==> config.mk <==
export PLATFORM = asap7
export DESIGN_NAME = alu_arbiter
export DESIGN_NICKNAME = d
export VERILOG_FILES = /design/src/rtl/alu_arbiter.sv
export SDC_FILE = /design/constraint.sdc
export NUM_CORES = 1
export LEC_CHECK = 0
export ABC_AREA = 1
export BUFFER_PORTS_ARGS = -buffer_cell BUFx2_ASAP7_75t_R
export CAP_MARGIN = 20
export CORE_ASPECT_RATIO = 0.75
export CORE_MARGIN = 0.5
export CORE_UTILIZATION = 30
export CORNER = TC
export CTS_BUF_LIST = BUFx2_ASAP7_75t_R
export DETAILED_ROUTE_END_ITERATION = 12
export GPL_TIMING_DRIVEN = 0
export HOLD_SLACK_MARGIN = 5.0
export MAX_ROUTING_LAYER = M5
export SKIP_CTS_REPAIR_TIMING = 1
export SYNTH_ARGS = -nofsm -noshare
export SYNTH_HDL_FRONTEND = slang
export SYNTH_SLANG_ARGS = --single-unit
==> constraint.sdc <==
# times in ps, capacitances in fF
create_clock -name clk -period 440 [get_ports clk]
set_clock_uncertainty 15 [all_clocks]
set_input_delay 88 -clock clk [delete_from_list [all_inputs] [get_ports clk]]
set_output_delay 88 -clock clk [all_outputs]
set_load 2 [all_outputs]
==> src/rtl/alu_arbiter.sv <==
// alu_arbiter
//   Shares one combinational ALU between two requesters using round-robin
//   arbitration. Each requester hands over one op through a valid/ready
//   handshake. The op and operands are registered and driven to the ALU, the
//   result is sampled after LAT cycles, and it is returned on a response
//   channel that is held until the consumer accepts it.
//
// Ports
//   clk, rst_n                  clock, asynchronous active-low reset
//   req{0,1}_valid/_ready       request handshake (ready only in IDLE, granted side)
//   req{0,1}_op/_a/_b           request op code and operands
//   rsp_valid/rsp_ready         response handshake
//   rsp_id/_data/_zero/_err     response owner, result, zero flag, illegal-op flag
//   alu_a/alu_b/alu_op          registered drive to the ALU
//   alu_out/alu_zero            ALU result and zero flag
module alu_arbiter #(
  parameter int unsigned WIDTH = 16,
  parameter int unsigned OPW   = 3,
  parameter int unsigned LAT   = 1
) (
  input  logic             clk,
  input  logic             rst_n,
  input  logic             req0_valid,
  output logic             req0_ready,
  input  logic [OPW-1:0]   req0_op,
  input  logic [WIDTH-1:0] req0_a,
  input  logic [WIDTH-1:0] req0_b,
  input  logic             req1_valid,
  output logic             req1_ready,
  input  logic [OPW-1:0]   req1_op,
  input  logic [WIDTH-1:0] req1_a,
  input  logic [WIDTH-1:0] req1_b,
  output logic             rsp_valid,
  input  logic             rsp_ready,
  output logic             rsp_id,
  output logic [WIDTH-1:0] rsp_data,
  output logic             rsp_zero,
  output logic             rsp_err,
  output logic [WIDTH-1:0] alu_a,
  output logic [WIDTH-1:0] alu_b,
  output logic [OPW-1:0]   alu_op,
  input  logic [WIDTH-1:0] alu_out,
  input  logic             alu_zero
);

  typedef enum logic [1:0] {
    S_IDLE = 2'd0,
    S_EXEC = 2'd1,
    S_RESP = 2'd2
  } state_t;

  localparam logic [3:0]     CNT_INIT = 4'(LAT - 1);
  localparam logic [OPW-1:0] OP_MAX   = OPW'(5);

  state_t           state_q, state_d;
  logic             rr_q, rr_d;
  logic             id_q, id_d;
  logic [OPW-1:0]   op_q, op_d;
  logic [WIDTH-1:0] a_q, a_d;
  logic [WIDTH-1:0] b_q, b_d;
  logic [3:0]       cnt_q, cnt_d;
  logic [WIDTH-1:0] rsp_data_q, rsp_data_d;
  logic             rsp_zero_q, rsp_zero_d;
  logic             rsp_err_q, rsp_err_d;

  logic gnt0, gnt1;
  logic op_illegal;

  // Grant selection. Gated by rst_n so both readies read 0 while reset is
  // asserted, even though the state register already sits in IDLE.
  always_comb begin
    gnt0 = 1'b0;
    gnt1 = 1'b0;
    if (state_q == S_IDLE && rst_n) begin
      if (!rr_q) begin
        if (req0_valid)      gnt0 = 1'b1;
        else if (req1_valid) gnt1 = 1'b1;
      end else begin
        if (req1_valid)      gnt1 = 1'b1;
        else if (req0_valid) gnt0 = 1'b1;
      end
    end
  end

  assign op_illegal = (op_q > OP_MAX);

  always_comb begin
    state_d    = state_q;
    rr_d       = rr_q;
    id_d       = id_q;
    op_d       = op_q;
    a_d        = a_q;
    b_d        = b_q;
    cnt_d      = cnt_q;
    rsp_data_d = rsp_data_q;
    rsp_zero_d = rsp_zero_q;
    rsp_err_d  = rsp_err_q;
    case (state_q)
      S_IDLE: begin
        if (gnt0 || gnt1) begin
          id_d    = gnt1;
          op_d    = gnt1 ? req1_op : req0_op;
          a_d     = gnt1 ? req1_a  : req0_a;
          b_d     = gnt1 ? req1_b  : req0_b;
          cnt_d   = CNT_INIT;
          rr_d    = ~gnt1;
          state_d = S_EXEC;
        end
      end
      S_EXEC: begin
        if (cnt_q == '0) begin
          // Illegal ops still reach the ALU; only the result is discarded.
          rsp_data_d = op_illegal ? '0 : alu_out;
          rsp_zero_d = alu_zero;
          rsp_err_d  = op_illegal;
          state_d    = S_RESP;
        end else begin
          cnt_d = cnt_q - 4'd1;
        end
      end
      S_RESP: begin
        if (rsp_ready) state_d = S_IDLE;
      end
      default: state_d = S_IDLE;
    endcase
  end

  always_ff @(posedge clk or negedge rst_n) begin
    if (!rst_n) begin
      state_q    <= S_IDLE;
      rr_q       <= 1'b0;
      id_q       <= 1'b0;
      op_q       <= '0;
      a_q        <= '0;
      b_q        <= '0;
      cnt_q      <= '0;
      rsp_data_q <= '0;
      rsp_zero_q <= 1'b0;
      rsp_err_q  <= 1'b0;
    end else begin
      state_q    <= state_d;
      rr_q       <= rr_d;
      id_q       <= id_d;
      op_q       <= op_d;
      a_q        <= a_d;
      b_q        <= b_d;
      cnt_q      <= cnt_d;
      rsp_data_q <= rsp_data_d;
      rsp_zero_q <= rsp_zero_d;
      rsp_err_q  <= rsp_err_d;
    end
  end

  assign req0_ready = gnt0;
  assign req1_ready = gnt1;
  assign rsp_valid  = (state_q == S_RESP);
  assign rsp_id     = id_q;
  assign rsp_data   = rsp_data_q;
  assign rsp_zero   = rsp_zero_q;
  assign rsp_err    = rsp_err_q;
  assign alu_a      = a_q;
  assign alu_b      = b_q;
  assign alu_op     = op_q;

endmodule
==> results of run 1 <==
flip-flops by register name, summed over array words and instances (netlist names):
signal	cells
alu_a	16
alu_b	16
rsp_data	16
cnt_q	4
alu_op	3
state_q	2
rr_q	1
rsp_err	1
rsp_id	1
rsp_zero	1
cell usage after synthesis (5+ instances only):
cell	number	area [µm²]
NAND2x2_ASAP7_75t_R	19	2.77
NOR2x1_ASAP7_75t_R	40	3.50
OAI21x1_ASAP7_75t_R	40	4.67
NAND2x1_ASAP7_75t_R	95	8.31
AOI21x1_ASAP7_75t_R	5	0.583
BUFx3_ASAP7_75t_R	10	0.875
BUFx2_ASAP7_75t_R	15	1.09
OA21x2_ASAP7_75t_R	15	1.53
DFFASRHQNx1_ASAP7_75t_R	61	23.1
INVx1_ASAP7_75t_R	117	5.12
NOR3x1_ASAP7_75t_R	40	6.42
NAND3x1_ASAP7_75t_R	18	2.89
area by class of cell:
cell class	count	share of cell area (%)
multi-input combinational	280	39.7
sequential	61	28.8
timing repair buffer	151	14.3
inverter	118	6.44
tap	92	3.34
tie	61	3.32
buffer	26	2.87
clock buffer	11	0.998
clock inverter	3	0.236
routing by layer:
layer	up-vias	share of wire, %	GRT usage (%)
M5	0	5.5	2.69
M4	96	8.1	2.93
M6	0	0	-
M2	2246	45	16.8
M3	238	41	11.6
M1	1819	-	-
M7	-	0	-
cell families (layout without fill, tap and decap cells):
| group | count (synthesis) | count (layout) |
|---|---|---|
| other | 1 | 61 |
| AOI/OAI and AO/OA | 63 | 63 |
| xor gates and xnor gates | 2 | 2 |
| buffers and inverters | 145 | 309 |
| and+or+nand+nor | 215 | 215 |
| DFF | 61 | 61 |
power by group through the flow:
stage / clock network [W] / registers, W / logic [W]
global placement: 0 / 0.000287 / 0.000525
CTS: 0.0000894 / 0.000283 / 0.000527
detailed placement: 0 / 0.000288 / 0.000526
global route: 0.0000948 / 0.000286 / 0.000554
finish: 0.0000852 / 0.000283 / 0.000522
floorplan: 0 / 0.000286 / 0.000390
worst register-to-register path: stages (launching register included):
cell,delay [ps]
DFFASRHQNx1_ASAP7_75t_R,87
NAND3x2_ASAP7_75t_R,39
NOR2x2_ASAP7_75t_R,40
NAND2x2_ASAP7_75t_R,50
BUFx12f_ASAP7_75t_R,35
NAND2x2_ASAP7_75t_R,16
NAND2x2_ASAP7_75t_R,10
per-stage QoR:
step / power (W) / std cells / cell area [µm²] / setup slack [ps] / setup TNS [ps]
4_1_cts: 0.000900 / 801 / 79.7 / -112 / -188
3_3_place_gp: 0.000813 / 787 / 78.7 / -111 / -1335
3_5_place_dp: 0.000814 / 787 / 78.7 / -110 / -1364
2_1_floorplan: 0.000676 / 547 / 65.2 / 135 / 0
5_1_grt: 0.000936 / 803 / 80.3 / 19.1 / 0
6_report: 0.000890 / 803 / 80.3 / 38.1 / 0
how the worst max path moves through the flow:
stage | endpoint | slack [ps] | depth (start not counted)
6_report | req0_ready | 38 | 3
5_1_grt | req0_ready | 19 | 3
4_1_cts | req0_ready | -112 | 5
3_5_place_dp | req0_ready | -110 | 5
3_3_place_gp | req0_ready | -111 | 5
2_1_floorplan | req0_ready | 135 | 4
layout by cell type (no fill, tap or decap):
cell,n
DFFASRHQNx1_ASAP7_75t_R,61
INVx2_ASAP7_75t_R,3
BUFx3_ASAP7_75t_R,10
NAND2x1_ASAP7_75t_R,95
AOI21x1_ASAP7_75t_R,5
BUFx2_ASAP7_75t_R,174
TIEHIx1_ASAP7_75t_R,61
NAND2x2_ASAP7_75t_R,19
INVx1_ASAP7_75t_R,117
OAI21x1_ASAP7_75t_R,40
BUFx6f_ASAP7_75t_R,1
INVx3_ASAP7_75t_R,1
NOR3x1_ASAP7_75t_R,40
XOR2x2_ASAP7_75t_R,1
NOR2x1_ASAP7_75t_R,40
NAND3x2_ASAP7_75t_R,1
AO22x1_ASAP7_75t_R,1
OA21x2_ASAP7_75t_R,15
XNOR2x2_ASAP7_75t_R,1
BUFx16f_ASAP7_75t_R,2
AO21x1_ASAP7_75t_R,2
NOR2x2_ASAP7_75t_R,2
NAND3x1_ASAP7_75t_R,18
BUFx12f_ASAP7_75t_R,1
==> impl_summary.txt, run 1 <==
----------------------------------------------------
[STA]
  Slew @ Worst Pin ... 98.5 ps
  Max Freq ... 2490 MHz
  Setup violation total in the final timing report ... 0
  Period Utilization, post-route ... 91.3%
  Count of final max-slew check failures ... 0
  Tightest hold margin ... 21.9 ps
  Total count of hold-check failures in the final report ... 0
  RSZ-0062 raised after global routing ... no
  Worst slew margin relative to its limit ... 69.2%
  Final period demand of the worst path ... 402 ps

[Worst setup path]
  Worst Path Arrival ... 299 ps
  Slowest Stage Delay on Critical Path ... 84 ps
  Flop2flop setup slack ... 131 ps
  Worst path cell trace ... NAND3x1 > NOR2x2 > BUFx2
  Cell depth of the worst flop-to-flop path ... 6
  CP max stage cell ... DFFASRHQNx1_ASAP7_75t_R
  Worst Setup End Kind ... primary output
  Critical R2R Launch ... cnt_q[2]
  Number of buffer and inverter stages on the critical path ... 1
  Crit-path leading delay family ... simple AND/OR/NAND/NOR gates
  Setup crit start kind ... flip-flop
  WP data required ... 337 ps
  Crit path from ... state_q[1]
  Worst Setup Path Type ... reg -> out
  Endpoint of the worst register-to-register path ... rsp_data[14]
  Largest fanout on the critical path ... 17

[Floorplan]
  Placeable Area ... 207 µm²
  Starting Density ... 30.3%
  Die H ... 13.5 µm
  Area of the die ... 239 µm²
  Die X-Extent ... 17.7 µm
  Number of ports placed on the die boundary ... 149
  Number of placement rows ... 46

[Logic synthesis]
  Async S/R FF share, synth ... 100%
  Distinct cells, synth ... 22
  Main combinational cell family by area after synthesis ... simple AND/OR/NAND/NOR gates
  Average footprint of a synthesized cell ... 0.129 µm²
  Number of warning messages in the yosys log ... 1
  Post-synthesis share of cell area spent on and, or, nand and nor gates ... 39.1%
  Compound-Gate Fraction of Synth Area ... 11.3%
  Share of the synthesized netlist area taken by xor and xnor gates ... 0.512%
  Post-Syn Area ... 62.6 µm²
  Syn Inst Count ... 487
  Sequential fraction of the synthesis area ... 36.9%
  Fraction of the mapped netlist area in adder cells ... 0%
  Synth Flop Type ... DFFASRHQNx1_ASAP7_75t_R
  Number of register bits inferred by synthesis ... 61

[Status]
  Outcome ... finished, final reports clean

[Final layout]
  Count of filler cells inserted in the layout ... 1,096
  End-of-flow core utilization ... 38.9%
  Sequential cell area ... 23.1 µm²
  Fraction of layout instances using a drive strength above 1 ... 32.5%
  Area Overhead vs Synth ... 28.3%
  # nets final ... 800
  Combined area of the multi-input logic cells ... 31.9 µm²
  Antenna diode instance count ... 0

[Power]
  Highest ir drop seen on vdd ... 0.00407 V
  Power density over the cells ... 11,100 nW/µm²
  Part of the total power dissipated in combinational logic ... 58.7%
  Lkg Pwr ... 51.3 nW
  Cell internal power dissipation ... 0.000482 W
  Share of power burned in registers ... 31.8%
  Psw ... 0.000408 W
  Fraction of power spent switching nets ... 45.8%
  Clock Power Share ... 9.6%

[Clocking]
  Clock tree from TritonCTS ... built
  Number of levels the H-tree was split into ... 3
  Clock transition at path regs ... 31 ps
  # clock sinks ... 61
  Clock root buffer master ... BUFx2_ASAP7_75t_R
  Buffers from clock root to sink, at most ... 2
  Clock latency on the worst-skew pair ... 64 ps
  Number of buffers created by CTS ... 9

[Route]
  Total Routed Length ... 1280 µm
  M2 routed wirelength after detailed routing ... 575 µm
  Number of iterations in the first detailed-routing pass ... 2
  M3 wire length ... 528 µm
  Post-route DRC ... 0
  Number of nets with antenna violations after routing ... 0
  Mean routed wirelength per cell ... 1.59 µm
  First DRT Iteration DRCs ... 73
  Average via count per standard cell ... 5.48
  Vias post-DR ... 4,399
  M4 layer wire length in the routed design ... 103 µm

[Run]
  Max-cap check violation count ... 0

[Placed design]
  RD Place Congestion ... 0.561
  Count of input and output buffers ... 148
  Final HPWL DP ... 971 µm

[Min path]
  Startpoint of the tightest hold check path ... alu_out[3]
  Hold/Removal Path Class ... in -> reg
  Hold-critical path depth ... 3
  Endpoint with the worst hold slack ... rsp_data[3]

[GRT]
  Wire length of the first global-routing pass ... 2080 µm
  Maximum number of pins on one net before global-route repair ... 64
  Number of global-route vias before repair ... 4,342
  Total track usage ... 8.93%
  Total congestion overflow after global routing ... 0

----------------------------------------------------
Power figures use the tool's default switching activity.
==> run 2: changes to the inputs <==
--- a/config.mk
+++ b/config.mk
@@ -5,10 +5,9 @@
 export SDC_FILE = /design/constraint.sdc
 export NUM_CORES = 1
 export LEC_CHECK = 0
-export ABC_AREA = 1
 export BUFFER_PORTS_ARGS = -buffer_cell BUFx2_ASAP7_75t_R
 export CAP_MARGIN = 20
-export CORE_ASPECT_RATIO = 0.75
+export CORE_ASPECT_RATIO = 1.25
 export CORE_MARGIN = 0.5
 export CORE_UTILIZATION = 30
 export CORNER = TC
==> run 2 against run 1 <==
  * Hold slack improved by 3.5 ps
  * Sequential share of layout area rose by 9.4 points
  * Via count fell by 22%
  * Clock power fell by 4.5%
  * Sequential cell count did not move
  * Critical path depth rose by 3
  * Synthesized cell count fell by 40%
  * Die area fell by 29%
  * Largest power group unchanged
  * Highest routed layer unchanged
==> impl_summary.txt, run 2 <==
----------------------------------------------------
[Final layout]
  Antenna diode instance count ... 0
  Area Overhead vs Synth ... 39.9%
  Count of filler cells inserted in the layout ... 770
  Most frequent cells in the layout ... 163 x BUFx2_ASAP7_75t_R, 65 x INVx1_ASAP7_75t_R, 61 x DFFASRHQNx1_ASAP7_75t_R, 61 x TIEHIx1_ASAP7_75t_R, 37 x AO21x1_ASAP7_75t_R
  Non-filler cells in the finished layout ... 611
  Fraction of layout instances using a drive strength above 1 ... 40.5%
  # nets final ... 602
  Most common cell after layout, fill and taps aside ... BUFx2_ASAP7_75t_R

[GRT]
  Number of global-route vias before repair ... 3,615
  Total congestion overflow after global routing ... 0
  Maximum number of pins on one net before global-route repair ... 63
  Total track usage ... 9.40%
  Wire length of the first global-routing pass ... 1580 µm

[Route]
  First DRT Iteration DRCs ... 95
  Post-route DRC ... 0
  Number of nets with antenna violations after routing ... 0
  Average via count per standard cell ... 5.62
  Number of iterations in the first detailed-routing pass ... 4
  Total Routed Length ... 980 µm
  Vias post-DR ... 3,431
  Mean routed wirelength per cell ... 1.60 µm

[Worst setup path]
  Worst Setup End Kind ... primary output
  Slowest Stage Delay on Critical Path ... 60 ps
  CP max stage cell ... BUFx4f_ASAP7_75t_R
  Setup crit start kind ... primary input
  Worst Setup Path Type ... in -> out
  Critical path endpoint ... req1_ready
  Number of buffer and inverter stages on the critical path ... 4
  Critical Path Most Common Cell ... BUFx2_ASAP7_75t_R
  Largest fanout on the critical path ... 62
  WP data required ... 337 ps
  Worst path cell trace ... BUFx4f > AND3x2 > NAND2x2 > INVx4 > BUFx2 > BUFx2
  Critical R2R Launch ... state_q[1]
  Crit-path leading delay family ... buffers and inverters
  Worst Path Arrival ... 320 ps
  Count of cell instances traversed by the critical path ... 6
  Endpoint of the worst register-to-register path ... alu_b[1]
  Flop2flop setup slack ... 159 ps
  Crit path from ... rst_n
  Cell depth of the worst flop-to-flop path ... 6

[Floorplan]
  Die H ... 14.4 µm
  Die X-Extent ... 11.7 µm
  Number of placement rows ... 49
  Area of the die ... 169 µm²
  Placeable Area ... 141 µm²
  Starting Density ... 30.6%
  Number of ports placed on the die boundary ... 149

[STA]
  Total count of hold-check failures in the final report ... 0
  Slew @ Worst Pin ... 154 ps
  Worst slew margin relative to its limit ... 51.9%
  Setup violation total in the final timing report ... 0
  Final period demand of the worst path ... 423 ps
  Count of final max-slew check failures ... 0
  RSZ-0062 raised after global routing ... no
  Max Freq ... 2370 MHz
  Period Utilization, post-route ... 96.1%
  Final worst-path setup slack ... 17.3 ps

[Logic synthesis]
  Syn Inst Count ... 291
  Number of warning messages in the yosys log ... 1
  Async S/R FF share, synth ... 100%
  Synth Flop Type ... DFFASRHQNx1_ASAP7_75t_R
  Post-Syn Area ... 43.3 µm²
  Average footprint of a synthesized cell ... 0.149 µm²
  Distinct cells, synth ... 29
  Area share of the largest cell type after synthesis ... 53.4%
  Cell taking the most area after synthesis ... DFFASRHQNx1_ASAP7_75t_R
  Number of register bits inferred by synthesis ... 61
  Sequential fraction of the synthesis area ... 53.4%
  Largest cells by area after synthesis ... DFFASRHQNx1_ASAP7_75t_R 53%, AO21x1_ASAP7_75t_R 7.5%, NOR2x1_ASAP7_75t_R 7.3%
  Most frequent cells after synthesis ... 65 x INVx1_ASAP7_75t_R, 61 x DFFASRHQNx1_ASAP7_75t_R, 37 x AO21x1_ASAP7_75t_R
  Cell with the most instances after synthesis ... INVx1_ASAP7_75t_R

[Run]
  Max-cap check violation count ... 0

[Placed design]
  Count of input and output buffers ... 148
  Setup WS pre-CTS ... -48.6 ps
  Placed Instances ... 597
  Final HPWL DP ... 742 µm
  RD Place Congestion ... 0.570

[Power]
  Highest ir drop seen on vdd ... 0.00338 V
  Lkg Pwr ... 39.3 nW
  Power density over the cells ... 13,300 nW/µm²

[Min path]
  Hold/Removal Path Class ... in -> async

[Clocking]
  Clock transition at path regs ... 32 ps
  Number of buffers created by CTS ... 9
  Number of levels the H-tree was split into ... 3
  Buffers from clock root to sink, at most ... 2
  Clock root buffer master ... BUFx2_ASAP7_75t_R
  Clock latency on the worst-skew pair ... 60 ps
  Clock tree from TritonCTS ... built
  # clock sinks ... 61

[Status]
  Outcome ... finished, final reports clean

----------------------------------------------------
run 2: cell types whose count changed in the layout (fill, tap and decap cells not counted), sizes merged, moves of 6 or more:
cell | before | now
AND3 | 0 | 18
NAND3 | 19 | 1
AO21 | 2 | 37
BUF | 188 | 175
OAI21 | 40 | 0
NOR2 | 42 | 36
OA22 | 0 | 15
OA21 | 15 | 3
NOR3 | 40 | 1
NAND2 | 114 | 2
AO221 | 0 | 20
INV | 121 | 70
run 2: area by class of cell:
| class | count | area [µm²] | area share (%) |
|---|---|---|---|
| well taps | 98 | 2.86 | 4.72 |
| multi-input cells | 146 | 15.3 | 25.3 |
| inverters | 66 | 2.93 | 4.84 |
| clock buffers | 10 | 0.729 | 1.20 |
| clock inverters | 4 | 0.233 | 0.385 |
| repair buffers | 148 | 10.8 | 17.9 |
| tie cells | 61 | 2.67 | 4.41 |
| flip-flops and latches | 61 | 23.1 | 38.2 |
| plain buffers | 17 | 1.87 | 3.08 |
run 2: per-layer routing:
layer	GRT usage, %	wire, µm	vias up
M1	-	-	1329
M2	15.2	366	1795
M3	14.0	459	214
M4	2.60	82	93
M5	3.85	72	0
M6	-	0	0
M7	-	0	-
run 2: how the worst min path moves through the flow:
stage,endpoint,slack [ps],depth (start not counted)
detailed placement,rsp_id,44,1
global placement,rsp_id,43,1
floorplan,rsp_id,41,1
finish,alu_b[15],25,1
CTS,alu_b[15],25,2
global route,alu_b[15],20,2
run 2: logic make-up (layout without fill, tap and decap cells):
group / after synthesis / in the layout / share of synthesized area, %
buffers and inverters: 83 / 245 / 11.1
other: 1 / 61 / 0.101
AO/OA/AOI/OAI: 78 / 78 / 20.8
AND/OR/NAND/NOR: 67 / 67 / 14.2
XOR/XNOR: 1 / 1 / 0.371
flip-flops: 61 / 61 / 53.4
run 2: through the flow:
step	utilization [%]	TNS, ps	hold WS (ps)	area [µm²]	power (W)
floorplan	-	0	41.1	45.9	0.000608
global placement	42.1	-96.5	43.4	59.5	0.000732
detailed placement	42.1	-95.5	43.8	59.5	0.000735
CTS	42.8	-99.9	24.5	60.5	0.000816
global route	42.8	0	19.7	60.6	0.000844
finish	42.8	0	25.4	60.6	0.000808
run 2: power breakdown:
part / internal (W) / switching, W
logic: 0.000211 / 0.000200
registers: 0.000267 / 0.0000490
clock network: 0.0000249 / 0.0000564
total: 0.000503 / 0.000305
==> run 3: changes to the inputs <==
--- a/config.mk
+++ b/config.mk
@@ -8,14 +8,13 @@
 export BUFFER_PORTS_ARGS = -buffer_cell BUFx2_ASAP7_75t_R
 export CAP_MARGIN = 20
 export CORE_ASPECT_RATIO = 1.25
-export CORE_MARGIN = 0.5
 export CORE_UTILIZATION = 30
 export CORNER = TC
 export CTS_BUF_LIST = BUFx2_ASAP7_75t_R
 export DETAILED_ROUTE_END_ITERATION = 12
 export GPL_TIMING_DRIVEN = 0
 export HOLD_SLACK_MARGIN = 5.0
-export MAX_ROUTING_LAYER = M5
+export RECOVER_POWER = 50
 export SKIP_CTS_REPAIR_TIMING = 1
 export SYNTH_ARGS = -nofsm -noshare
 export SYNTH_HDL_FRONTEND = slang
==> run 3 against run 2 <==
  * Design area grew 0.26%
  * Combinational power is essentially flat
  * First-iteration DRC count grew 43%
  * Die area grew 16%
  * Total power grew 1.1%
  * Setup slack gained 6.0 ps
  * Global-route usage shrank 2.8 points
  * Sequential cell count is the same
  * Register-to-register slack is essentially flat
  * Clock power grew 10%
  * Clock-buffer cell count grew 1
  * Sequential power is essentially flat
  * Critical endpoint unchanged
  * Largest power group unchanged
==> impl_summary.txt, run 3 (same netlist as run 2, synthesis figures left out) <==
----------------------------------------------------
[Route]
  Vias post-DR ... 3,524
  Number of nets with antenna violations after routing ... 0
  Total Routed Length ... 1070 µm
  Mean routed wirelength per cell ... 1.75 µm
  Number of iterations in the first detailed-routing pass ... 4
  Average via count per standard cell ... 5.75
  First DRT Iteration DRCs ... 136
  Post-route DRC ... 0

[Clocking]
  Clock root buffer master ... BUFx2_ASAP7_75t_R
  Clock tree from TritonCTS ... built
  Number of buffers created by CTS ... 9
  Clock transition at path regs ... 32 ps
  Buffers from clock root to sink, at most ... 2
  Clock latency on the worst-skew pair ... 62 ps
  # clock sinks ... 61
  Number of levels the H-tree was split into ... 3

[Placed design]
  Count of input and output buffers ... 148
  RD Place Congestion ... 0.563
  Placed Instances ... 597
  Final HPWL DP ... 827 µm
  Total cell area at the placement stage ... 59.5 µm²

[Worst setup path]
  Worst Setup Path Type ... in -> out
  WP data required ... 337 ps
  Crit-path leading delay family ... buffers and inverters
  Worst Path Arrival ... 314 ps
  Setup crit start kind ... primary input
  Critical Path Most Common Cell ... BUFx2_ASAP7_75t_R
  Slowest Stage Delay on Critical Path ... 61 ps
  Worst path cell trace ... BUFx4f > AND3x2 > NAND2x2 > INVx4 > BUFx2 > BUFx2
  Number of buffer and inverter stages on the critical path ... 4
  CP max stage cell ... BUFx4f_ASAP7_75t_R
  Largest fanout on the critical path ... 62
  Worst Setup End Kind ... primary output

[STA]
  Worst slew margin relative to its limit ... 52.9%
  Final period demand of the worst path ... 417 ps
  Slew @ Worst Pin ... 151 ps
  Max Freq ... 2400 MHz
  Count of final max-slew check failures ... 0
  Total count of hold-check failures in the final report ... 0
  Period Utilization, post-route ... 94.7%
  RSZ-0062 raised after global routing ... no
  Setup TNS ... 0 ps
  Setup violation total in the final timing report ... 0

[Final layout]
  End-of-flow core utilization ... 42.9%
  Most frequent cells in the layout ... 166 x BUFx2_ASAP7_75t_R, 65 x INVx1_ASAP7_75t_R, 61 x DFFASRHQNx1_ASAP7_75t_R, 61 x TIEHIx1_ASAP7_75t_R, 37 x AO21x1_ASAP7_75t_R
  Most common cell after layout, fill and taps aside ... BUFx2_ASAP7_75t_R
  # nets final ... 602
  Fraction of layout instances using a drive strength above 1 ... 40.8%
  Area Overhead vs Synth ... 40.3%
  Antenna diode instance count ... 0
  Finished Cell Area ... 60.7 µm²
  Non-filler cells in the finished layout ... 613

[Power]
  Highest ir drop seen on vdd ... 0.00344 V
  Lkg Pwr ... 39.4 nW
  Post-layout total power ... 0.000817 W
  Power density over the cells ... 13,500 nW/µm²

[Floorplan]
  Number of placement rows ... 49
  Die H ... 15.4 µm
  Die X-Extent ... 12.7 µm
  Number of ports placed on the die boundary ... 149
  Placeable Area ... 141 µm²
  Area of the die ... 197 µm²
  Starting Density ... 30.6%

[GRT]
  Total congestion overflow after global routing ... 0
  Number of global-route vias before repair ... 3,480
  Total track usage ... 6.59%
  Wire length of the first global-routing pass ... 1660 µm
  Maximum number of pins on one net before global-route repair ... 63

[Run]
  Max-cap check violation count ... 0

[Status]
  Outcome ... finished, final reports clean

[Min path]
  Hold/Removal Path Class ... in -> async

----------------------------------------------------
-- run 3: final cells by class --
| type | instances | area, µm² |
|---|---|---|
| Buffer | 17 | 1.84 |
| Timing Repair Buffer | 148 | 10.8 |
| Inverter | 66 | 2.93 |
| Multi-Input combinational cell | 146 | 15.3 |
| Tap cell | 98 | 2.86 |
| Clock inverter | 5 | 0.350 |
| Sequential cell | 61 | 23.1 |
| Clock buffer | 11 | 0.802 |
| Tie cell | 61 | 2.67 |
| Fill cell | 757 | 80.7 |
-- run 3: final timing paths --
kind / from / end / slack [ps] / cells past startpoint
min in group clk: req1_b[4] / alu_b[4] / 27 / 2
min: rst_n / rsp_data[9] / 25 / 1
max in group asynchronous: rst_n / alu_b[8] / 340 / 1
max reg2reg: state_q[1] / alu_b[2] / 158 / 6
min reg2reg: rsp_id / rsp_id / 42 / 1
max: rst_n / req1_ready / 23 / 6
-- run 3: worst register-to-register path, stage delays in order, from the launching register on --
cell	delay [ps]
DFFASRHQNx1_ASAP7_75t_R	83
AND3x2_ASAP7_75t_R	45
OA211x2_ASAP7_75t_R	32
BUFx6f_ASAP7_75t_R	22
BUFx6f_ASAP7_75t_R	23
AO21x1_ASAP7_75t_R	22
OA22x2_ASAP7_75t_R	21
-- run 3: layer usage --
layer  wire, µm  vias up  track usage [%]
M1            -     1331                -
M2          368     1853             13.1
M3          487      237             11.8
M4          105      103             3.32
M5          109        0             4.65
M6            0        0                0
M7            0        -                0
-- run 3: through the flow --
| stage | hold slack, ps | worst slack, ps |
|---|---|---|
| floorplan | 41.1 | 143 |
| finish | 24.7 | 23.3 |
| detailed placement | 44.2 | -49.2 |
| global placement | 43.5 | -49.1 |
| CTS | 23.4 | -49.3 |
| global route | 17.8 | 7.86 |
-- run 3: report_power, final --
group / internal (W) / switching, W / leakage, nW / total, W
registers: 0.000267 / 0.0000492 / 10.4 / 0.000316
logic: 0.000210 / 0.000201 / 27.9 / 0.000411
clock network: 0.0000288 / 0.0000606 / 1.11 / 0.0000895
